Note: the PDK is modified. The flow below ran on ASAP7 with modified .lib files, in which the cells' delays, pin capacitances and power were randomly rescaled. The results are therefore not those of the original ASAP7. The other PDK files (.lef, .gds, wire RC) are unchanged.

`src/rtl/serial_shift_pkg.sv`:
```
// Shared definitions for the serial variable shifter: mode codes and FSM states.
package serial_shift_pkg;

  // Shift mode, captured with the operand when an operation is accepted.
  typedef enum logic [1:0] {
    MODE_LSL = 2'b00,  // logical shift left, zero fill
    MODE_LSR = 2'b01,  // logical shift right, zero fill
    MODE_ASR = 2'b10,  // arithmetic shift right, sign fill
    MODE_ROL = 2'b11   // rotate left
  } mode_e;

  // Controller states.
  typedef enum logic {
    ST_IDLE  = 1'b0,
    ST_SHIFT = 1'b1
  } state_e;

endpackage : serial_shift_pkg

```
`src/rtl/shift_step.sv`:
```
// One-bit shift step: moves the work word by exactly one position in the
// direction selected by mode, with the fill bit chosen per mode.
module shift_step
  import serial_shift_pkg::*;
#(
  parameter int WIDTH = 8
) (
  input  logic [WIDTH-1:0] work,
  input  logic [1:0]       mode,
  output logic [WIDTH-1:0] next
);

  logic go_left;   // LSL and ROL move bits toward the MSB
  logic lsb_fill;  // bit entering at position 0 on a left move
  logic msb_fill;  // bit entering at position WIDTH-1 on a right move

  // Decode direction and fill bits from the mode.
  always_comb begin
    go_left  = (mode == MODE_LSL) || (mode == MODE_ROL);
    lsb_fill = (mode == MODE_ROL) ? work[WIDTH-1] : 1'b0;
    msb_fill = (mode == MODE_ASR) ? work[WIDTH-1] : 1'b0;
  end

  // Each result bit takes its lower or upper neighbour; the two end bits
  // take the fill bit on the side where nothing shifts in.
  genvar gi;
  generate
    for (gi = 0; gi < WIDTH; gi++) begin : g_bit
      if (gi == 0) begin : g_lsb
        assign next[gi] = go_left ? lsb_fill : work[gi+1];
      end else if (gi == WIDTH - 1) begin : g_msb
        assign next[gi] = go_left ? work[gi-1] : msb_fill;
      end else begin : g_mid
        assign next[gi] = go_left ? work[gi-1] : work[gi+1];
      end
    end
  endgenerate

endmodule : shift_step

```
`src/rtl/serial_variable_shifter.sv`:
```
// Time-multiplexed variable shifter. Operands are captured on start, then
// the work word is shifted one bit per clock until the captured amount is
// exhausted; the result is published with a one-cycle done pulse.
module serial_variable_shifter
  import serial_shift_pkg::*;
#(
  parameter int WIDTH = 8,
  parameter int SW    = $clog2(WIDTH)
) (
  input  logic             CLK,
  input  logic             RST,
  input  logic             start,
  input  logic [WIDTH-1:0] a,
  input  logic [SW-1:0]    shift_width,
  input  logic [1:0]       mode,
  output logic             busy,
  output logic             done,
  output logic [WIDTH-1:0] shifted_a
);

  localparam logic [SW-1:0] CNT_ONE = SW'(1);

  state_e           state_reg,     state_next;
  logic [WIDTH-1:0] work_reg,      work_next;
  logic [SW-1:0]    cnt_reg,       cnt_next;
  mode_e            md_reg,        md_next;
  logic             busy_reg,      busy_next;
  logic             done_reg,      done_next;
  logic [WIDTH-1:0] shifted_a_reg, shifted_a_next;

  logic [WIDTH-1:0] step_out;

  // Single shared one-bit shift network driven by the captured mode.
  shift_step #(
    .WIDTH (WIDTH)
  ) u_shift_step (
    .work (work_reg),
    .mode (md_reg),
    .next (step_out)
  );

  // Next-state logic: accept in IDLE, step or publish in SHIFT.
  always_comb begin
    state_next     = state_reg;
    work_next      = work_reg;
    cnt_next       = cnt_reg;
    md_next        = md_reg;
    busy_next      = busy_reg;
    done_next      = 1'b0;           // done is a single-cycle pulse
    shifted_a_next = shifted_a_reg;  // result holds until the next completion

    case (state_reg)
      ST_IDLE: begin
        if (start) begin
          work_next  = a;
          cnt_next   = shift_width;
          md_next    = mode_e'(mode);
          busy_next  = 1'b1;
          state_next = ST_SHIFT;
        end
      end
      ST_SHIFT: begin
        if (cnt_reg != '0) begin
          work_next = step_out;
          cnt_next  = cnt_reg - CNT_ONE;
        end else begin
          // No early exit: even amounts >= WIDTH run to completion, which
          // naturally yields zero / sign fill / modulo rotation.
          shifted_a_next = work_reg;
          done_next      = 1'b1;
          busy_next      = 1'b0;
          state_next     = ST_IDLE;
        end
      end
      default: begin
        state_next = ST_IDLE;
        busy_next  = 1'b0;
      end
    endcase
  end

  // State and datapath registers; reset aborts any running operation.
  always_ff @(posedge CLK or negedge RST) begin
    if (!RST) begin
      state_reg     <= ST_IDLE;
      work_reg      <= '0;
      cnt_reg       <= '0;
      md_reg        <= MODE_LSL;
      busy_reg      <= 1'b0;
      done_reg      <= 1'b0;
      shifted_a_reg <= '0;
    end else begin
      state_reg     <= state_next;
      work_reg      <= work_next;
      cnt_reg       <= cnt_next;
      md_reg        <= md_next;
      busy_reg      <= busy_next;
      done_reg      <= done_next;
      shifted_a_reg <= shifted_a_next;
    end
  end

  assign busy      = busy_reg;
  assign done      = done_reg;
  assign shifted_a = shifted_a_reg;

endmodule : serial_variable_shifter
```
`config.mk`:
```
export PLATFORM = asap7
export DESIGN_NAME = serial_variable_shifter
export DESIGN_NICKNAME = d
export VERILOG_FILES = /design/src/rtl/serial_shift_pkg.sv /design/src/rtl/shift_step.sv /design/src/rtl/serial_variable_shifter.sv
export SDC_FILE = /design/constraint.sdc
export NUM_CORES = 1
export LEC_CHECK = 0
export BC_NLDM_LIB_FILES = /design/modified/asap7sc7p5t_AO_RVT_FF_nldm_211120.lib /design/modified/asap7sc7p5t_INVBUF_RVT_FF_nldm_220122.lib /design/modified/asap7sc7p5t_OA_RVT_FF_nldm_211120.lib /design/modified/asap7sc7p5t_SIMPLE_RVT_FF_nldm_211120.lib /design/modified/asap7sc7p5t_SEQ_RVT_FF_nldm_220123.lib
export BUFFER_PORTS_ARGS = -buffer_cell BUFx2_ASAP7_75t_R
export CAP_MARGIN = 10
export CORE_MARGIN = 1
export CORE_UTILIZATION = 53
export CORNER = BC
export CTS_BUF_LIST = BUFx2_ASAP7_75t_R
export CTS_CLUSTER_SIZE = 10
export DETAILED_ROUTE_END_ITERATION = 7
export PLACE_DENSITY = 0.8
export SKIP_LAST_GASP = 1
export SYNTH_ARGS = -nofsm -noshare
export SYNTH_HDL_FRONTEND = slang
export SYNTH_SLANG_ARGS = --single-unit
export TNS_END_PERCENT = 50
```
`constraint.sdc`:
```
# times in ps, capacitances in fF
create_clock -name CLK -period 160 [get_ports CLK]
set_input_delay 8 -clock CLK [delete_from_list [all_inputs] [get_ports CLK]]
set_output_delay 8 -clock CLK [all_outputs]
set_load 5 [all_outputs]
```
`asap7_excerpts/config.mk`:
```
# Some lines of asap7/config.mk
# A value set with ?= is a default, which the design's own settings replace.
export DONT_USE_CELLS          = *x1p*_ASAP7* *xp*_ASAP7*
export DONT_USE_CELLS          += SDF* ICG*
export MIN_ROUTING_LAYER       ?= M2
export MIN_CLK_ROUTING_LAYER   ?= M4
export MAX_ROUTING_LAYER       ?= M7
```
`asap7_excerpts/tech.lef`:
```
# Some lines of asap7/lef/asap7_tech_1x_201209.lef
LAYER M1
  TYPE ROUTING ;
  DIRECTION VERTICAL ;
  PITCH 0.036 ;
  WIDTH 0.018 ;
END M1
LAYER M2
  TYPE ROUTING ;
  DIRECTION HORIZONTAL ;
  WIDTH 0.018 ;
  PITCH 0.045 0.036 ;
END M2
LAYER M3
  TYPE ROUTING ;
  DIRECTION VERTICAL ;
  PITCH 0.036 ;
  WIDTH 0.018 ;
END M3
LAYER M4
  TYPE ROUTING ;
  DIRECTION HORIZONTAL ;
  PITCH 0.048 ;
  WIDTH 0.024 ;
END M4
LAYER M5
  TYPE ROUTING ;
  DIRECTION VERTICAL ;
  PITCH 0.048 ;
  WIDTH 0.024 ;
END M5
LAYER M6
  TYPE ROUTING ;
  DIRECTION HORIZONTAL ;
  PITCH 0.064 ;
  WIDTH 0.032 ;
END M6
LAYER M7
  TYPE ROUTING ;
  DIRECTION VERTICAL ;
  PITCH 0.064 ;
  WIDTH 0.032 ;
  TYPE ROUTING ;
  DIRECTION VERTICAL ;
END M7
# Some lines of asap7/lef/asap7sc7p5t_28_R_1x_220121a.lef
SITE asap7sc7p5t
  CLASS CORE ;
  SIZE 0.054 BY 0.270 ;
END asap7sc7p5t
```
`asap7_excerpts/setRC.tcl`:
```
# Some lines of asap7/setRC.tcl
# Resistance in kohm and capacitance in fF, per um of wire. Final timing uses extracted values instead.
set_layer_rc -layer M2 -resistance 4.62311E-02 -capacitance 1.84542E-01
set_layer_rc -layer M3 -resistance 3.63251E-02 -capacitance 1.53955E-01
set_layer_rc -layer M4 -resistance 2.03083E-02 -capacitance 1.89434E-01
set_layer_rc -layer M5 -resistance 1.93005E-02 -capacitance 1.71593E-01
set_layer_rc -layer M6 -resistance 1.18619E-02 -capacitance 1.76146E-01
set_layer_rc -layer M7 -resistance 1.25311E-02 -capacitance 1.47030E-01
set_wire_rc -signal -resistance 3.23151E-02 -capacitance 1.73323E-01
set_wire_rc -clock -resistance 5.13971E-02 -capacitance 1.44549E-01
```
`asap7_excerpts/modified/cells.lib`:
```
/* Modified .lib (not the original ASAP7 values) */
/* Excerpt of the modified library that the flow read. Cells: for some kinds of gate, the type with
   the most total area after synthesis of run 1. Some cells of the worst setup path after synthesis
   of run 1 are included. Some of that path's arcs have their delay table, with only the index
   points near the path's slews and loads. Of an arc's conditions, only those that set its delay on
   the path are kept. The other tables are samples, cut to their first index points. Units and
   nominal conditions, the same in each file, are given once. Everything else is left out. */
/* /design/modified/asap7sc7p5t_AO_RVT_FF_nldm_211120.lib (modified) */
library (asap7sc7p5t_AO_RVT_FF_nldm_211120) {
  delay_model : table_lookup;
  capacitive_load_unit (1,ff);
  leakage_power_unit : "1pW";
  time_unit : "1ps";
  voltage_unit : "1V";
  input_threshold_pct_fall : 50;
  input_threshold_pct_rise : 50;
  nom_voltage : 0.77;
  output_threshold_pct_fall : 50;
  output_threshold_pct_rise : 50;
  slew_lower_threshold_pct_fall : 10;
  slew_lower_threshold_pct_rise : 10;
  slew_upper_threshold_pct_fall : 90;
  slew_upper_threshold_pct_rise : 90;
  lu_table_template (delay_template_7x7_x1) {
    variable_1 : input_net_transition;
    variable_2 : total_output_net_capacitance;
  }
  power_lut_template (power_template_7x7_x1) {
    variable_1 : input_transition_time;
    variable_2 : total_output_net_capacitance;
  }
  cell (AO21x1_ASAP7_75t_R) {
    area : 0.08748;
    leakage_power () {
      value : 71.3531;
    }
    pin (Y) {
      direction : output;
      function : "(A1 * A2) + (B)";
      max_capacitance : 46.08;
      timing () {
        related_pin : "A1";
        timing_sense : positive_unate;
        timing_type : combinational;
        cell_rise (delay_template_7x7_x1) {
          index_1 ("5, 10, 20");
          index_2 ("0.72, 1.44");
          values ( \
            "18.0891, 21.4261", \
            "19.3771, 22.7196", \
            "21.5096, 24.9133" \
          );
        }
      }
      internal_power () {
        related_pin : "B";
        when : "(!A1 * !A2)";
        rise_power (power_template_7x7_x1) {
          index_1 ("5, 10, 20");
          index_2 ("0.72, 1.44, 2.88");
          values ( \
            "0.102142, 0.106947, 0.111114", \
            "0.0972372, 0.101191, 0.105504", \
            "0.0943656, 0.0979498, 0.102505" \
          );
        }
      }
    }
    pin (A1) {
      direction : input;
      capacitance : 0.589008;
      rise_capacitance : 0.589008;
      fall_capacitance : 0.581017;
    }
    pin (A2) {
      direction : input;
      capacitance : 0.602464;
      rise_capacitance : 0.602464;
      fall_capacitance : 0.602301;
    }
    pin (B) {
      direction : input;
      capacitance : 0.60274;
      rise_capacitance : 0.595477;
      fall_capacitance : 0.60274;
    }
  }
}
/* /design/modified/asap7sc7p5t_INVBUF_RVT_FF_nldm_220122.lib (modified) */
library (asap7sc7p5t_INVBUF_RVT_FF_nldm_211120) {
  lu_table_template (delay_template_7x7_x1) {
    variable_1 : input_net_transition;
    variable_2 : total_output_net_capacitance;
  }
  cell (BUFx2_ASAP7_75t_R) {
    area : 0.0729;
    leakage_power () {
      value : 118.291;
    }
    pin (Y) {
      direction : output;
      function : "A";
      max_capacitance : 92.16;
    }
    pin (A) {
      direction : input;
      capacitance : 0.588583;
      rise_capacitance : 0.588583;
      fall_capacitance : 0.58824;
    }
  }
  cell (BUFx4f_ASAP7_75t_R) {
    area : 0.11664;
    pin (Y) {
      direction : output;
      function : "A";
      max_capacitance : 184.32;
      timing () {
        related_pin : "A";
        timing_sense : positive_unate;
        timing_type : combinational;
        cell_fall (delay_template_7x7_x1) {
          index_1 ("5, 10, 20");
          index_2 ("5.76, 11.52");
          values ( \
            "15.3063, 19.1564", \
            "17.0318, 20.8747", \
            "20.1087, 23.9669" \
          );
        }
      }
    }
    pin (A) {
      direction : input;
      capacitance : 1.11175;
      rise_capacitance : 1.11175;
      fall_capacitance : 1.11118;
    }
  }
  cell (INVx1_ASAP7_75t_R) {
    area : 0.04374;
    leakage_power () {
      value : 33.5947;
    }
    pin (Y) {
      direction : output;
      function : "!A";
      max_capacitance : 46.08;
    }
    pin (A) {
      direction : input;
      capacitance : 0.676879;
      rise_capacitance : 0.676841;
      fall_capacitance : 0.676879;
    }
  }
  cell (INVx4_ASAP7_75t_R) {
    area : 0.08748;
    pin (Y) {
      direction : output;
      function : "!A";
      max_capacitance : 184.32;
      timing () {
        related_pin : "A";
        timing_sense : negative_unate;
        timing_type : combinational;
        cell_fall (delay_template_7x7_x1) {
          index_1 ("10, 20");
          index_2 ("5.76, 11.52, 23.04");
          values ( \
            "10.3364, 14.9033, 23.8681", \
            "13.1266, 18.8495, 28.0203" \
          );
        }
      }
    }
    pin (A) {
      direction : input;
      capacitance : 2.56737;
      rise_capacitance : 2.56737;
      fall_capacitance : 2.56371;
    }
  }
}
/* /design/modified/asap7sc7p5t_OA_RVT_FF_nldm_211120.lib (modified) */
library (asap7sc7p5t_OA_RVT_FF_nldm_211120) {
  lu_table_template (delay_template_7x7_x1) {
    variable_1 : input_net_transition;
    variable_2 : total_output_net_capacitance;
  }
  cell (OA21x2_ASAP7_75t_R) {
    area : 0.10206;
    leakage_power () {
      value : 159.831;
    }
    pin (Y) {
      direction : output;
      function : "(A1 * B) + (A2 * B)";
      max_capacitance : 92.16;
      timing () {
        related_pin : "B";
        timing_sense : positive_unate;
        timing_type : combinational;
        when : "(A1 * !A2)";
        cell_rise (delay_template_7x7_x1) {
          index_1 ("5, 10, 20");
          index_2 ("1.44, 2.88");
          values ( \
            "23.1955, 26.8432", \
            "24.5083, 28.1538", \
            "27.0722, 30.7125" \
          );
        }
      }
    }
    pin (A1) {
      direction : input;
      capacitance : 0.599806;
      rise_capacitance : 0.591816;
      fall_capacitance : 0.599806;
    }
    pin (A2) {
      direction : input;
      capacitance : 0.629035;
      rise_capacitance : 0.629035;
      fall_capacitance : 0.628968;
    }
    pin (B) {
      direction : input;
      capacitance : 0.617231;
      rise_capacitance : 0.617231;
      fall_capacitance : 0.610374;
    }
  }
}
/* /design/modified/asap7sc7p5t_SIMPLE_RVT_FF_nldm_211120.lib (modified) */
library (asap7sc7p5t_SIMPLE_RVT_FF_nldm_250407) {
  lu_table_template (delay_template_7x7) {
    variable_1 : input_net_transition;
    variable_2 : total_output_net_capacitance;
  }
  power_lut_template (power_template_7x7) {
    variable_1 : input_transition_time;
    variable_2 : total_output_net_capacitance;
  }
  cell (AND3x1_ASAP7_75t_R) {
    area : 0.08748;
    cell_leakage_power : 70.2857;
    leakage_power () {
      value : 70.2857;
    }
    pin (Y) {
      direction : output;
      function : "(A * B * C)";
      max_capacitance : 46.08;
    }
    pin (A) {
      direction : input;
      capacitance : 0.823186;
      rise_capacitance : 0.822052;
      fall_capacitance : 0.823186;
    }
    pin (B) {
      direction : input;
      capacitance : 0.771683;
      rise_capacitance : 0.771683;
      fall_capacitance : 0.757608;
    }
    pin (C) {
      direction : input;
      capacitance : 0.813225;
      rise_capacitance : 0.813225;
      fall_capacitance : 0.798182;
    }
  }
  cell (AND3x4_ASAP7_75t_R) {
    area : 0.20412;
    pin (Y) {
      direction : output;
      function : "(A * B * C)";
      max_capacitance : 184.32;
      timing () {
        related_pin : "C";
        timing_sense : positive_unate;
        timing_type : combinational;
        cell_fall (delay_template_7x7) {
          index_1 ("20, 40");
          index_2 ("5.76, 11.52");
          values ( \
            "22.4705, 25.843", \
            "27.691, 31.0925" \
          );
        }
      }
    }
    pin (A) {
      direction : input;
      capacitance : 1.36743;
      rise_capacitance : 1.36487;
      fall_capacitance : 1.36743;
    }
    pin (B) {
      direction : input;
      capacitance : 1.31129;
      rise_capacitance : 1.31129;
      fall_capacitance : 1.27062;
    }
    pin (C) {
      direction : input;
      capacitance : 1.356;
      rise_capacitance : 1.356;
      fall_capacitance : 1.31393;
    }
  }
  cell (NAND2x1_ASAP7_75t_R) {
    area : 0.08748;
    cell_leakage_power : 70.1019;
    leakage_power () {
      value : 70.1019;
    }
    pin (Y) {
      direction : output;
      function : "(!A) + (!B)";
      max_capacitance : 46.08;
      timing () {
        related_pin : "B";
        timing_sense : negative_unate;
        timing_type : combinational;
        cell_rise (delay_template_7x7) {
          index_1 ("5, 10, 20, 40");
          index_2 ("0.72, 1.44");
          values ( \
            "5.17058, 6.89903", \
            "6.47721, 8.2306", \
            "8.33835, 10.6572", \
            "11.0637, 14.1017" \
          );
        }
      }
      internal_power () {
        related_pin : "B";
        rise_power (power_template_7x7) {
          index_1 ("5, 10");
          index_2 ("0.72, 1.44, 2.88");
          values ( \
            "0.240863, 0.263341, 0.283908", \
            "0.219681, 0.239183, 0.261867" \
          );
        }
      }
    }
    pin (A) {
      direction : input;
      capacitance : 1.13293;
      rise_capacitance : 1.13293;
      fall_capacitance : 1.09758;
    }
    pin (B) {
      direction : input;
      capacitance : 1.13458;
      rise_capacitance : 1.13289;
      fall_capacitance : 1.13458;
    }
  }
  cell (NOR2x1_ASAP7_75t_R) {
    area : 0.08748;
    cell_leakage_power : 54.5888;
    leakage_power () {
      value : 54.5888;
    }
    pin (Y) {
      direction : output;
      function : "(!A * !B)";
      max_capacitance : 46.08;
      timing () {
        related_pin : "A";
        timing_sense : negative_unate;
        timing_type : combinational;
        cell_rise (delay_template_7x7) {
          index_1 ("5, 10");
          index_2 ("0.72, 1.44, 2.88");
          values ( \
            "8.51189, 10.8817, 15.5169", \
            "10.0408, 12.4863, 17.1446" \
          );
        }
      }
    }
    pin (A) {
      direction : input;
      capacitance : 1.24196;
      rise_capacitance : 1.20013;
      fall_capacitance : 1.24196;
    }
    pin (B) {
      direction : input;
      capacitance : 1.25878;
      rise_capacitance : 1.25878;
      fall_capacitance : 1.25654;
    }
  }
  cell (OR4x1_ASAP7_75t_R) {
    area : 0.10206;
    cell_leakage_power : 92.1916;
    leakage_power () {
      value : 92.1916;
    }
    pin (Y) {
      direction : output;
      function : "(A) + (B) + (C) + (D)";
      max_capacitance : 46.08;
      timing () {
        related_pin : "A";
        timing_sense : positive_unate;
        timing_type : combinational;
        cell_rise (delay_template_7x7) {
          index_1 ("5, 10, 20");
          index_2 ("0.72, 1.44, 2.88");
          values ( \
            "9.76703, 11.7837, 15.5657", \
            "11.1626, 13.1816, 16.9747", \
            "13.0863, 15.1456, 18.971" \
          );
        }
      }
    }
    pin (A) {
      direction : input;
      capacitance : 0.670069;
      rise_capacitance : 0.670069;
      fall_capacitance : 0.668488;
    }
    pin (B) {
      direction : input;
      capacitance : 0.625918;
      rise_capacitance : 0.614187;
      fall_capacitance : 0.625918;
    }
    pin (C) {
      direction : input;
      capacitance : 0.624581;
      rise_capacitance : 0.611659;
      fall_capacitance : 0.624581;
    }
    pin (D) {
      direction : input;
      capacitance : 0.643052;
      rise_capacitance : 0.629003;
      fall_capacitance : 0.643052;
    }
  }
  cell (TIEHIx1_ASAP7_75t_R) {
    area : 0.04374;
    cell_leakage_power : 0.648635;
    leakage_power () {
      value : 0.648635;
    }
    pin (H) {
      direction : output;
      function : "1";
    }
  }
  cell (XNOR2x2_ASAP7_75t_R) {
    area : 0.16038;
    cell_leakage_power : 155.909;
    leakage_power () {
      value : 155.909;
    }
    pin (Y) {
      direction : output;
      function : "(A * B) + (!A * !B)";
      max_capacitance : 92.16;
      timing () {
        related_pin : "A";
        timing_sense : non_unate;
        timing_type : combinational;
        cell_rise (delay_template_7x7) {
          index_1 ("5, 10, 20");
          index_2 ("1.44, 2.88");
          values ( \
            "23.2235, 25.763", \
            "24.5176, 27.0631", \
            "26.7824, 29.3247" \
          );
        }
      }
    }
    pin (A) {
      direction : input;
      capacitance : 1.21211;
      rise_capacitance : 1.20493;
      fall_capacitance : 1.21211;
    }
    pin (B) {
      direction : input;
      capacitance : 1.13606;
      rise_capacitance : 1.13606;
      fall_capacitance : 1.0284;
    }
  }
}
/* /design/modified/asap7sc7p5t_SEQ_RVT_FF_nldm_220123.lib (modified) */
library (asap7sc7p5t_SEQ_RVT_FF_nldm_220123) {
  lu_table_template (delay_template_7x7) {
    variable_1 : input_net_transition;
    variable_2 : total_output_net_capacitance;
  }
  power_lut_template (passive_power_template_7x1) {
    variable_1 : input_transition_time;
  }
  cell (DFFASRHQNx1_ASAP7_75t_R) {
    area : 0.37908;
    leakage_power () {
      value : 177.324;
    }
    pin (QN) {
      direction : output;
      function : "IQN";
      max_capacitance : 46.08;
      timing () {
        related_pin : "CLK";
        timing_sense : non_unate;
        timing_type : rising_edge;
        cell_fall (delay_template_7x7) {
          index_1 ("5, 10");
          index_2 ("1.44, 2.88, 5.76, 11.52");
          values ( \
            "44.4848, 51.4323, 62.0289, 79.1183", \
            "46.1757, 53.124, 63.7174, 80.8061" \
          );
        }
      }
    }
    pin (CLK) {
      direction : input;
      capacitance : 0.543404;
      rise_capacitance : 0.543404;
      fall_capacitance : 0.543195;
      internal_power () {
        when : "(!D * !RESETN * !SETN * !QN)";
        rise_power (passive_power_template_7x1) {
          index_1 ("5, 10, 20");
          values ( \
            "0.24084, 0.237355, 0.23398" \
          );
        }
      }
    }
    pin (D) {
      direction : input;
      capacitance : 0.673303;
      rise_capacitance : 0.673303;
      fall_capacitance : 0.670152;
    }
    pin (RESETN) {
      direction : input;
      capacitance : 0.867142;
      rise_capacitance : 0.867142;
      fall_capacitance : 0.864327;
    }
    pin (SETN) {
      direction : input;
      capacitance : 1.25762;
      rise_capacitance : 1.25508;
      fall_capacitance : 1.25762;
    }
    ff (IQN,IQNN) {
      clear : "!SETN";
      clocked_on : "CLK";
      next_state : "!D";
      preset : "!RESETN";
    }
  }
}
```
# results with the modified .lib
After elaboration in Yosys (flattened, before gate mapping)
Cells that the tools add are included.
Operators by class
  add/subtract/negate cells: 1
  multipliers: 0
  divide/modulo/power cells: 0
  order comparisons: 0
  eq/ne operators: 6
  shift-type cells: 0
  multiplexer cells: 24
  bitwise gates (word level): 2
  reduce and logical (&&, ||, !) cells: 8
Operators by type and width (number)
  1-bit 2-to-1 mux: 16
  8-bit 2-to-1 mux: 2
  8-bit case mux with 2 select lines: 1
  2-bit AND reduction: 4
  3-bit 2-to-1 mux: 2
  3-bit case mux with 2 select lines: 1
  2-bit equality test (second input constant): 2
  2-bit inequality test (second input constant): 2
  1-bit case mux with 2 select lines: 2
  3-bit by 2-bit inequality test with 1-bit output (second input constant): 1
  3-bit AND reduction: 1
  3-bit nonzero test: 1
  3-bit by 1-bit subtractor with 3-bit output (second input constant): 1
  2-bit zero test: 1
  2-bit by 1-bit inequality test with 1-bit output (second input constant): 1
  1-bit NOT: 2
  1-bit logical OR: 1
Storage, ports and cells
  bits in registers: 24
  bits in latches: 0
  memory bits (writable): 0
  memory bits (read-only): 0
  input bits: 16
  output and inout bits: 10
  memories: 0

Logic depth before layout (Yosys ltp)
Gate-level depths: netlist of run 1.
  word-level depth: 5
  gate-level depth with buffers: 7

Cells and area by module
Synthesis of run 1 repeated with hierarchy kept, for this count alone.
Unflattened totals
  cell total of the unflattened synthesis: 150
  area, all modules: 19.770 um^2
By module, submodules not included
  serial_variable_shifter: instances 1, cells an instance 126, area an instance 17.598 um^2, sequential area each 9.098 um^2
  shift_step: instances 1, cells an instance 24, area an instance 2.172 um^2, sequential area each 0.000 um^2

Worst setup path after synthesis of run 1
Ideal clock, no wire load.
  path type: flip-flop to flip-flop
  start point: register cnt_reg[2]
  end point: register shifted_a_reg[6], in the netlist shifted_a[6]
  library setup time: 16.5 ps
  data arrival time: 155.2 ps
  slack: -11.7 ps
  stages on the path, launching flop included: 7
  buffers on the path: 1
  cells stage by stage: DFFASRHQNx1 -> AND3x4 -> NAND2x2 -> INVx4 -> BUFx4f -> NAND2x1 -> OA21x2
On the way
  word-level cells in the longest chain between the ends: 3
RTL lines
  from (decl): RTL line serial_variable_shifter.sv:25  | logic [SW-1:0] cnt_reg, cnt_next;
  from (signal assigned): RTL line serial_variable_shifter.sv:95  | cnt_reg <= cnt_next;
  3-bit nonzero test: RTL line serial_variable_shifter.sv:63  | if (cnt_reg != '0) begin
  1-bit NOT (no source line)
  2-bit AND reduction (no source line)
  to (signal assigned): RTL line serial_variable_shifter.sv:99  | shifted_a_reg <= shifted_a_next;
  to (decl): RTL line serial_variable_shifter.sv:29  | logic [WIDTH-1:0] shifted_a_reg, shifted_a_next;
No other way between the ends.
A chain may end at the register's enable or synchronous reset.

Final worst setup path of run 1
  start point: register md_reg[0]
  end point: register work_reg[4]
On the way
  word-level cells in the longest chain between the ends: 5
  elaborated cells on any way between the ends: 6
  classes of those cells: 1 x eq/ne; 3 x mux; 2 x reduce/logical
RTL lines
  from (decl): RTL line serial_variable_shifter.sv:26  | mode_e md_reg, md_next;
  from (signal assigned): RTL line serial_variable_shifter.sv:96  | md_reg <= md_next;
  2-bit equality test or 2-bit zero test (tied branches): RTL line shift_step.sv:19  | go_left = (mode == MODE_LSL) || (mode == MODE_ROL);
  1-bit logical OR (*): RTL line shift_step.sv:19
  1-bit 2-to-1 mux (*): RTL line shift_step.sv:34  | assign next[gi] = go_left ? work[gi-1] : work[gi+1];
  8-bit 2-to-1 mux (*): RTL line serial_variable_shifter.sv:63
  8-bit case mux with 2 select lines (*): RTL line serial_variable_shifter.sv:52  | case (state_reg)
  to (signal assigned): RTL line serial_variable_shifter.sv:94  | work_reg <= work_next;
  to (decl): RTL line serial_variable_shifter.sv:24  | logic [WIDTH-1:0] work_reg, work_next;
Mark *: on every way between the ends. The rest lies on a longest branch, timed or not. The select of a mux whose other input is x is not followed.

The excerpt's cells in the synthesized netlist of run 1
Instances and area
  DFFASRHQNx1: number 24, area 9.098 um^2
  NAND2x1: number 22, area 1.925 um^2
  AO21x1: number 17, area 1.487 um^2
  OA21x2: number 9, area 0.919 um^2
  NOR2x1: number 10, area 0.875 um^2
  INVx1: number 16, area 0.700 um^2
  BUFx2: number 7, area 0.510 um^2
  AND3x1: number 4, area 0.350 um^2
  BUFx4f: number 2, area 0.233 um^2
  AND3x4: number 1, area 0.204 um^2
  INVx4: number 2, area 0.175 um^2
  XNOR2x2: number 1, area 0.160 um^2
  OR4x1: number 1, area 0.102 um^2
  TIEHIx1: number 1, area 0.044 um^2
  other types (16): number 33, area 4.082 um^2
  all cells: number 150, area 20.864 um^2

Slew, load and delay along the worst setup path after synthesis of run 1
Ideal clock, no wire load.
Start of the path
  path type: flip-flop to flip-flop
  launch clock arrival: 0.0 ps
Arcs
  DFFASRHQNx1: arc CLK -> QN, transitions rise -> fall, slew at the input 0.0 ps, output load 3.81 fF, cell delay 53.2 ps, arrival at the output 53.2 ps
  AND3x4: arc C -> Y, transitions fall -> fall, slew at the input 34.4 ps, output load 6.58 fF, cell delay 26.7 ps, arrival at the output 79.9 ps
  NAND2x2: arc B -> Y, transitions fall -> rise, slew at the input 11.1 ps, output load 4.22 fF, cell delay 10.2 ps, arrival at the output 90.0 ps
  INVx4: arc A -> Y, transitions rise -> fall, slew at the input 15.3 ps, output load 9.19 fF, cell delay 14.9 ps, arrival at the output 104.9 ps
  BUFx4f: arc A -> Y, transitions fall -> fall, slew at the input 19.5 ps, output load 7.34 fF, cell delay 21.0 ps, arrival at the output 126.0 ps
  NAND2x1: arc B -> Y, transitions fall -> rise, slew at the input 13.0 ps, output load 0.62 fF, cell delay 6.8 ps, arrival at the output 132.7 ps
  OA21x2: arc B -> Y, transitions rise -> rise, slew at the input 9.7 ps, output load 0.67 fF, cell delay 22.5 ps, arrival at the output 155.2 ps
End of the path
  data arrival time: 155.2 ps
  required time: 143.5 ps
  slack: -11.7 ps

# results with the modified .lib
==> flow_metrics.env, run 1 <==
export IMPL_fin_ws_ps=-19.0
export IMPL_die_y_um=8.27
export IMPL_antenna_cells=0
export IMPL_peakVddDrop_uv=17200
export IMPL_max_freq_mhz=5590
export IMPL_worst_clock_skew_ps=4.50
export IMPL_syn_area_per_cell_sq_um=0.139
export IMPL_period_minus_slack_ps=179
export IMPL_synth_seq_cells=24
export IMPL_stdcell_count=256
export IMPL_min_period_over_period=1.12
export IMPL_dr_pass1_iters=2
export IMPL_drt_initial_drc_count=24
export IMPL_die_x_um=8.27
export IMPL_fill_cells=215
export IMPL_status="finished, violations left"
export IMPL_cts_sinks=24
export IMPL_initial_utilization=0.566
export IMPL_syn_inst=150
export IMPL_crit_arrival_ps=203
export IMPL_startpoint_type="register"
export IMPL_vias=1482
export IMPL_slew_viol_final=0
export IMPL_critPathCaptureType="register"
export IMPL_rows=22
export IMPL_final_area_sq_um=26.4
export IMPL_tightest_slew_ps=81.5
export IMPL_rr_startpoint="md_reg[0]$_DFFE_PN0P_"
export IMPL_multiInputGateArea_sq_um=9.70
export IMPL_rsz0062_at_grt="true"
export IMPL_drc=0
export IMPL_path_class="reg -> reg"
export IMPL_htreeDepth=1
export IMPL_grt_pass1_wl_um=598
export IMPL_placed_area_sq_um=25.3
export IMPL_leakage_nw=14.1
export IMPL_die_area_sq_um=68.5
export IMPL_nets=230
export IMPL_cts_tree="done"
export IMPL_grt_usage=0.0687
export IMPL_dp_worst_setup_slack_ps=-17.2
export IMPL_areaGrowthSynthToFinish_pct=26.6
export IMPL_drive_gt1_frac=0.396
export IMPL_worst_hold_path_type="in -> async"
export IMPL_cts_root_buf="BUFx2"
export IMPL_cts_buffers=3
export IMPL_ios=26
export IMPL_avgRoutedWirePerCell_um=1.41
export IMPL_drt_wl_total_um=360
export IMPL_dpl_cell_count=244
export IMPL_violations="hold timing, setup timing"
export IMPL_final_util=0.716
export IMPL_setup_viol=15
export IMPL_clkTransAtPathRegs_ps=31
export IMPL_reg2reg_depth=4
export IMPL_synthesis_area_sq_um=20.9
export IMPL_ys_seq_area_frac=0.436
export IMPL_dp_hpwl_um=278
export IMPL_antenna_left=0
export IMPL_cts_buffer_depth=2
export IMPL_whs_ps=-0.682
export IMPL_synth_warnings=1
export IMPL_globalplace_congestion=0.488
export IMPL_ys_types=30
export IMPL_clock_latency_ps=38
export IMPL_crit_fanout=7
export IMPL_seq_area_sq_um=9.10
export IMPL_coreArea_sq_um=36.9
export IMPL_viasPerCell=5.79
export IMPL_cap_violations=0
export IMPL_grt_ovfl_total=0
export IMPL_port_buffers=25
export IMPL_slew_headroom=0.745
export IMPL_required_ps=184
export IMPL_grt_max_degree=25
export IMPL_hold_viol=10
export IMPL_grt_pass1_vias=1415
export IMPL_crit_start="md_reg[0]$_DFFE_PN0P_"
export IMPL_powerDensity_mw_per_mm2=61900
==> critical path, cell delays in order, from the launching register on <==
cell and delay [ps]:
DFFASRHQNx1 63, XNOR2x2 46, NAND2x1 12, AO21x1 19
AO22x2 24
==> cell families after synthesis <==
| family | synth area share |
|---|---|
| xor+xnor | 0.0154 |
| simple gates | 0.188 |
| buf+inv | 0.0999 |
| flops | 0.436 |
| compound gates | 0.259 |
| other cells | 0.00210 |
==> final timing paths <==
kind	to	slack [ps]
max	work_reg[4]$_DFFE_PN0P_	-19
max reg2reg	work_reg[4]$_DFFE_PN0P_	-19
min in group CLK	work_reg[0]$_DFFE_PN0P_	1
min	shifted_a[2]$_DFFE_PN0P_	-0.7
min reg2reg	shifted_a[0]$_DFFE_PN0P_	47
max in group asynchronous	md_reg[0]$_DFFE_PN0P_	141
==> layout by cell type, fill, tap and decap left out, types with 2 or more instances in the layout <==
cell	synthesis	final
AOI21x1	7	7
AO21x1	17	17
NOR2x1	10	9
BUFx6f	1	4
INVx1	16	16
AO21x2	2	2
AND3x1	4	4
OA21x2	9	9
AO22x2	7	7
INVx4	2	2
AND2x2	2	2
BUFx2	7	32
TIEHIx1	1	24
BUFx3	3	15
NOR2x2	1	2
DFFASRHQNx1	24	24
OA211x2	2	2
NAND2x1	22	22
==> cells in the mapped netlist (all sizes together) <==
library cell | n | area share
DFFASRHQN | 24 | 0.44
NAND2 | 23 | 0.099
AO21 | 19 | 0.081
INV | 19 | 0.045
BUF | 13 | 0.055
NOR2 | 11 | 0.049
OA21 | 9 | 0.044
AO22 | 8 | 0.055
AOI21 | 7 | 0.039
AND3 | 5 | 0.027
AND2 | 2 | 0.0084
OA211 | 2 | 0.011
AO32 | 1 | 0.0056
AOI221 | 1 | 0.0098
OA22 | 1 | 0.0070
OAI21 | 1 | 0.0056
OR4 | 1 | 0.0049
TIEHI | 1 | 0.0021
XNOR2 | 1 | 0.0077
XOR2 | 1 | 0.0077
==> per-layer routing <==
layer | part of all wire | wire (um) | track usage | vias to the layer above
M5 | 0.044 | 16 | 0.0258 | 0
M4 | 0.097 | 35 | 0.0203 | 16
M6 | 0 | 0 | 0 | 0
M2 | 0.36 | 129 | 0.151 | 792
M1 | - | - | - | 588
M3 | 0.50 | 179 | 0.139 | 86
M7 | 0 | 0 | 0 | -
==> per-stage QoR <==
step	power, mW	setup TNS (ps)
global placement	1.45	-92.2
CTS	1.60	-132
finish	1.64	-147
floorplan	1.28	-84.6
global route	1.69	-218
detailed placement	1.47	-115
==> power breakdown <==
part / total, mW / internal, mW / switching (mW)
sequential: 0.408 / 0.290 / 0.118
clock: 0.104 / 0.0346 / 0.0692
combinational: 1.12 / 0.561 / 0.563
total: 1.64 / 0.885 / 0.750
==> repair_timing <==
action | 4_1_cts | 5_1_grt
setup endpoints to repair | 11 | 17
setup buffers | 3 | 1
hold buffers | 4 | 0
pin swaps | 6 | 5
cloned | 0 | 1
hold endpoints to repair | 26 | 0
resized for setup | 0 | 2
==> cell type report <==
type,instances,share of cell area
multi-input cells,93,0.367
flip-flops and latches,24,0.345
repair buffers,48,0.152
well taps,44,0.0486
tie cells,24,0.0398
inverters,19,0.0364
clock buffers,3,0.00828
repair inverters,1,0.00331
(Power assumes the default switching activity.)
==> run 2: changes to the inputs <==
--- a/config.mk
+++ b/config.mk
@@ -15,6 +15,7 @@
 export CTS_CLUSTER_SIZE = 10
 export DETAILED_ROUTE_END_ITERATION = 7
 export PLACE_DENSITY = 0.8
+export REMOVE_ABC_BUFFERS = 1
 export SKIP_LAST_GASP = 1
 export SYNTH_ARGS = -nofsm -noshare
 export SYNTH_HDL_FRONTEND = slang
# results with the modified .lib
==> flow_metrics.env, run 2 (synthesized netlist as in run 1, its figures left out) <==
export IMPL_dp_hpwl_um=281
export IMPL_whs_ps=-0.112
export IMPL_die_y_um=8.27
export IMPL_mostFrequentLayoutCells="33 x BUFx2, 24 x DFFASRHQNx1, 24 x TIEHIx1, 22 x NAND2x1, 19 x BUFx3"
export IMPL_clkTransAtPathRegs_ps=34
export IMPL_nets=232
export IMPL_drt_initial_drc_count=42
export IMPL_port_buffers=25
export IMPL_min_period_over_period=1.16
export IMPL_slew_viol_final=0
export IMPL_antenna_cells=0
export IMPL_drt_wl_total_um=371
export IMPL_crit_fanout=4
export IMPL_critPathCaptureType="register"
export IMPL_p_int_mw=0.881
export IMPL_areaGrowthSynthToFinish_pct=26.8
export IMPL_clock_latency_ps=39
export IMPL_initial_utilization=0.566
export IMPL_rows=22
export IMPL_die_x_um=8.27
export IMPL_powerDensity_mw_per_mm2=61600
export IMPL_path_class="reg -> reg"
export IMPL_rsz0062_at_grt="true"
export IMPL_leakage_nw=14.0
export IMPL_max_stage_delay_ps=63
export IMPL_tightest_slew_ps=85.5
export IMPL_final_setup_tns_ps=-209
export IMPL_crit_arrival_ps=220
export IMPL_p_seq_frac=0.253
export IMPL_grt_pass1_wl_um=609
export IMPL_fin_ws_ps=-24.9
export IMPL_hold_viol=1
export IMPL_power_switching_mw=0.748
export IMPL_crit_chain="BUFx3 -> INVx3 -> AO21x2 -> OA211x2 -> AO21x2"
export IMPL_max_freq_mhz=5410
export IMPL_drive_gt1_frac=0.400
export IMPL_setup_viol=17
export IMPL_period_minus_slack_ps=185
export IMPL_required_ps=195
export IMPL_antenna_left=0
export IMPL_dpl_cell_count=245
export IMPL_slowest_stage="DFFASRHQNx1"
export IMPL_worst_hold_path_type="in -> reg"
export IMPL_worst_clock_skew_ps=4.39
export IMPL_violations="hold timing, setup timing"
export IMPL_ios=26
export IMPL_grt_ovfl_total=0
export IMPL_vias=1523
export IMPL_htreeDepth=1
export IMPL_grt_max_degree=25
export IMPL_final_common_cell="BUFx2"
export IMPL_viasPerCell=5.88
export IMPL_status="finished, violations left"
export IMPL_dr_pass1_iters=2
export IMPL_stdcell_count=259
export IMPL_netSwitchingFraction=0.459
export IMPL_globalplace_congestion=0.483
export IMPL_power_frac_clock=0.067
export IMPL_die_area_sq_um=68.5
export IMPL_grt_pass1_vias=1420
export IMPL_coreArea_sq_um=36.9
export IMPL_avgRoutedWirePerCell_um=1.43
export IMPL_cts_sinks=24
export IMPL_cts_tree="done"
export IMPL_cts_buffers=3
export IMPL_slew_headroom=0.733
export IMPL_peakVddDrop_uv=17300
export IMPL_combPwrFrac=0.680
export IMPL_drc=0
export IMPL_cp_common_cell="AO21x2"
export IMPL_grt_usage=0.0693
export IMPL_cts_root_buf="BUFx2"
export IMPL_cts_buffer_depth=2
export IMPL_cap_violations=0
export IMPL_startpoint_type="register"
==> run 2: cell count changes in the layout (fill, tap and decap cells not counted) <==
cell and change:
INVx3 +1, NOR2x1 +1, BUFx3 +4, BUFx6f -2, INVx4 -1, BUFx2 +1
NOR2x2 -1
==> run 2: layout make-up <==
type | instances | area [sq um]
clock buffer | 3 | 0.219
clock inverter | 1 | 0.0583
fill | 192 | 10.4
inverter | 19 | 0.977
multi-input combinational | 93 | 9.64
sequential | 24 | 9.10
tap | 44 | 1.28
tie | 24 | 1.05
timing repair buffer | 51 | 4.14
==> run 2: worst paths after layout <==
| kind | from | endpoint | slack [ps] | depth (start not counted) |
|---|---|---|---|---|
| min in group asynchronous | RST | cnt_reg[1]$_DFFE_PN0P_ | 11 | 4 |
| worst max-delay path | md_reg[1]$_DFFE_PN0P_ | work_reg[7]$_DFFE_PN0P_ | -25 | 5 |
| worst min-delay path | a[0] | work_reg[0]$_DFFE_PN0P_ | -0.1 | 4 |
| worst max register to register | md_reg[1]$_DFFE_PN0P_ | work_reg[7]$_DFFE_PN0P_ | -25 | 5 |
| max in group asynchronous | RST | md_reg[0]$_DFFE_PN0P_ | 129 | 4 |
| worst min register to register | shifted_a[0]$_DFFE_PN0P_ | shifted_a[0]$_DFFE_PN0P_ | 48 | 1 |
==> run 2: power groups by stage <==
stage	sequential (mW)	clock, mW	combinational (mW)
after floorplan	0.457	0	0.725
after global placement	0.425	0	1.02
after detailed placement	0.426	0	1.04
after CTS	0.414	0.112	1.08
after global routing	0.419	0.117	1.15
final	0.412	0.110	1.11
==> run 2: stage by stage <==
stage | utilization | power [mW] | cell area, sq um | setup WS, ps
6_report | 0.717 | 1.63 | 26.5 | -24.9
5_1_grt | 0.717 | 1.69 | 26.5 | -26.7
4_1_cts | 0.712 | 1.61 | 26.3 | -21.2
3_5_place_dp | 0.687 | 1.47 | 25.3 | -16.6
3_3_place_gp | 0.687 | 1.45 | 25.3 | -13.5
2_1_floorplan | - | 1.18 | 20.7 | -67.2
==> run 2: repair_timing <==
action                                 4_1_cts  5_1_grt
resized for setup                            2        1
setup buffers                                3        2
pin swaps                                    3       10
endpoints found under the hold margin       26        0
hold buffers                                 5        0
cloned                                       0        0
setup endpoints to repair                   17       17
==> run 2: critical path: cells and delay by family, from the launching register on <==
| kind | cells | cell delay (ps) |
|---|---|---|
| buffers and inverters | 2 | 28 |
| AOI/OAI and AO/OA | 3 | 89 |
| DFF | 1 | 63 |
==> run 2: routing by layer <==
layer | up-vias | track usage | routed length, um
M7 | - | 0 | 0
M6 | 0 | 0 | 0
M5 | 0 | 0.0264 | 14
M4 | 13 | 0.0203 | 32
M3 | 75 | 0.139 | 187
M2 | 842 | 0.152 | 137
M1 | 593 | - | -
==> run 3: changes to the inputs <==
--- a/config.mk
+++ b/config.mk
@@ -14,7 +14,7 @@
 export CTS_BUF_LIST = BUFx2_ASAP7_75t_R
 export CTS_CLUSTER_SIZE = 10
 export DETAILED_ROUTE_END_ITERATION = 7
-export PLACE_DENSITY = 0.8
+export PLACE_DENSITY = 0.83
 export REMOVE_ABC_BUFFERS = 1
 export SKIP_LAST_GASP = 1
 export SYNTH_ARGS = -nofsm -noshare
# results with the modified .lib
==> flow_metrics.env, run 3 (synthesized netlist as in run 1, its figures left out) <==
export IMPL_status="finished, violations left"
export IMPL_violations="setup timing"
export IMPL_dp_hpwl_um=281
export IMPL_clkTransAtPathRegs_ps=35
export IMPL_cts_sinks=24
export IMPL_drive_gt1_frac=0.408
export IMPL_period_minus_slack_ps=184
export IMPL_die_x_um=8.27
export IMPL_areaGrowthSynthToFinish_pct=27.9
export IMPL_stdcell_count=262
export IMPL_grt_pass1_vias=1540
export IMPL_rsz0062_at_grt="true"
export IMPL_cts_buffer_depth=2
export IMPL_cts_buffers=3
export IMPL_cap_violations=0
export IMPL_peakVddDrop_uv=16700
export IMPL_seq_area_sq_um=9.10
export IMPL_drc=0
export IMPL_grt_ovfl_total=0
export IMPL_cts_tree="done"
export IMPL_worst_hold_path_type="in -> reg"
export IMPL_leakage_nw=14.1
export IMPL_dr_pass1_iters=2
export IMPL_vias=1574
export IMPL_startpoint_type="register"
export IMPL_path_class="reg -> reg"
export IMPL_crit_fanout=7
export IMPL_cts_root_buf="BUFx2"
export IMPL_whs_ps=1.97
export IMPL_mostFrequentLayoutCells="36 x BUFx2, 24 x DFFASRHQNx1, 24 x TIEHIx1, 22 x NAND2x1, 18 x BUFx3"
export IMPL_max_stage_delay_ps=67
export IMPL_slew_headroom=0.736
export IMPL_viasPerCell=6.01
export IMPL_grt_usage=0.0764
export IMPL_tightest_slew_ps=84.4
export IMPL_globalplace_congestion=0.460
export IMPL_coreArea_sq_um=36.9
export IMPL_dpl_cell_count=246
export IMPL_clock_latency_ps=39
export IMPL_fin_ws_ps=-24.4
export IMPL_final_setup_tns_ps=-207
export IMPL_ios=26
export IMPL_rows=22
export IMPL_required_ps=184
export IMPL_powerDensity_mw_per_mm2=61500
export IMPL_final_common_cell="BUFx2"
export IMPL_htreeDepth=1
export IMPL_initial_utilization=0.566
export IMPL_grt_max_degree=25
export IMPL_nets=235
export IMPL_drt_initial_drc_count=27
export IMPL_crit_arrival_ps=208
export IMPL_antenna_left=0
export IMPL_port_buffers=25
export IMPL_setup_viol=16
export IMPL_critPathCaptureType="register"
export IMPL_avgRoutedWirePerCell_um=1.51
export IMPL_slew_viol_final=0
export IMPL_min_period_over_period=1.15
export IMPL_worst_clock_skew_ps=4.83
export IMPL_antenna_cells=0
export IMPL_die_y_um=8.27
export IMPL_multiInputGateArea_sq_um=9.64
export IMPL_max_freq_mhz=5420
export IMPL_die_area_sq_um=68.5
export IMPL_power_mw=1.64
export IMPL_fill_cells=198
export IMPL_grt_pass1_wl_um=664
export IMPL_hold_viol=0
export IMPL_drt_wl_total_um=395
export IMPL_slowest_stage="DFFASRHQNx1"
export IMPL_crit_chain="XNOR2x2 -> NAND2x1 -> AO21x1 -> AO22x2"
-- run 3: cell types whose count changed in the layout (fill, tap and decap cells not counted), sizes merged --
cell	before	now
BUF	54	56
INV	20	21
-- run 3: area by class of cell --
| cell class | count | area share |
|---|---|---|
| Clock buffer | 3 | 0.00820 |
| Clock inverter | 1 | 0.00273 |
| Inverter | 19 | 0.0361 |
| Multi-Input combinational cell | 93 | 0.361 |
| Sequential cell | 24 | 0.341 |
| Tap cell | 44 | 0.0481 |
| Tie cell | 24 | 0.0393 |
| Timing Repair Buffer | 53 | 0.160 |
| Timing Repair inverter | 1 | 0.00328 |
-- run 3: report_power, final --
part / switching (mW) / internal (mW) / total (mW)
Combinational: 0.562 / 0.552 / 1.11
Clock: 0.0762 / 0.0384 / 0.115
Sequential: 0.124 / 0.290 / 0.414
Total: 0.762 / 0.880 / 1.64
-- run 3: per-layer routing --
layer | vias up | wire (um) | part of all wire | GRT usage
M1 | 599 | - | - | -
M2 | 881 | 137 | 0.35 | 0.161
M3 | 76 | 200 | 0.51 | 0.159
M4 | 18 | 38 | 0.096 | 0.0203
M5 | 0 | 18 | 0.046 | 0.0329
M6 | 0 | 0 | 0 | 0
M7 | - | 0 | 0 | 0
-- run 3: worst max-delay path: cells and delay by family (launching register included) --
family	cells	cell delay (ps)
AO/OA/AOI/OAI	2	44
XOR/XNOR	1	45
flip-flops	1	67
AND/OR/NAND/NOR	1	12
-- run 3: worst paths after layout --
| check | slack, ps | cells past startpoint | end | startpoint |
|---|---|---|---|---|
| hold reg to reg | 50 | 1 | shifted_a[0]$_DFFE_PN0P_ | shifted_a[0]$_DFFE_PN0P_ |
| hold / removal | 2 | 4 | md_reg[1]$_DFFE_PN0P_ | mode[1] |
| max in group asynchronous | 128 | 4 | work_reg[1]$_DFFE_PN0P_ | RST |
| min in group asynchronous | 9 | 4 | shifted_a[6]$_DFFE_PN0P_ | RST |
| setup reg to reg | -24 | 4 | work_reg[6]$_DFFE_PN0P_ | md_reg[0]$_DFFE_PN0P_ |
| setup / recovery | -24 | 4 | work_reg[6]$_DFFE_PN0P_ | md_reg[0]$_DFFE_PN0P_ |
-- run 3: timing repair --
action	in CTS	in global routing
setup endpoints to repair	17	17
resized for setup	0	2
gates cloned	0	1
pin swaps	5	3
hold endpoints to repair	27	2
setup buffers	2	1
hold buffers	6	2
-- run 3: through the flow --
stage          setup WS (ps)   util  instance area, sq um
2_1_floorplan          -67.2      -                  20.7
3_3_place_gp           -12.1  0.689                  25.4
3_5_place_dp           -15.5  0.689                  25.4
4_1_cts                -22.5  0.714                  26.3
5_1_grt                -27.5  0.723                  26.7
6_report               -24.4  0.723                  26.7
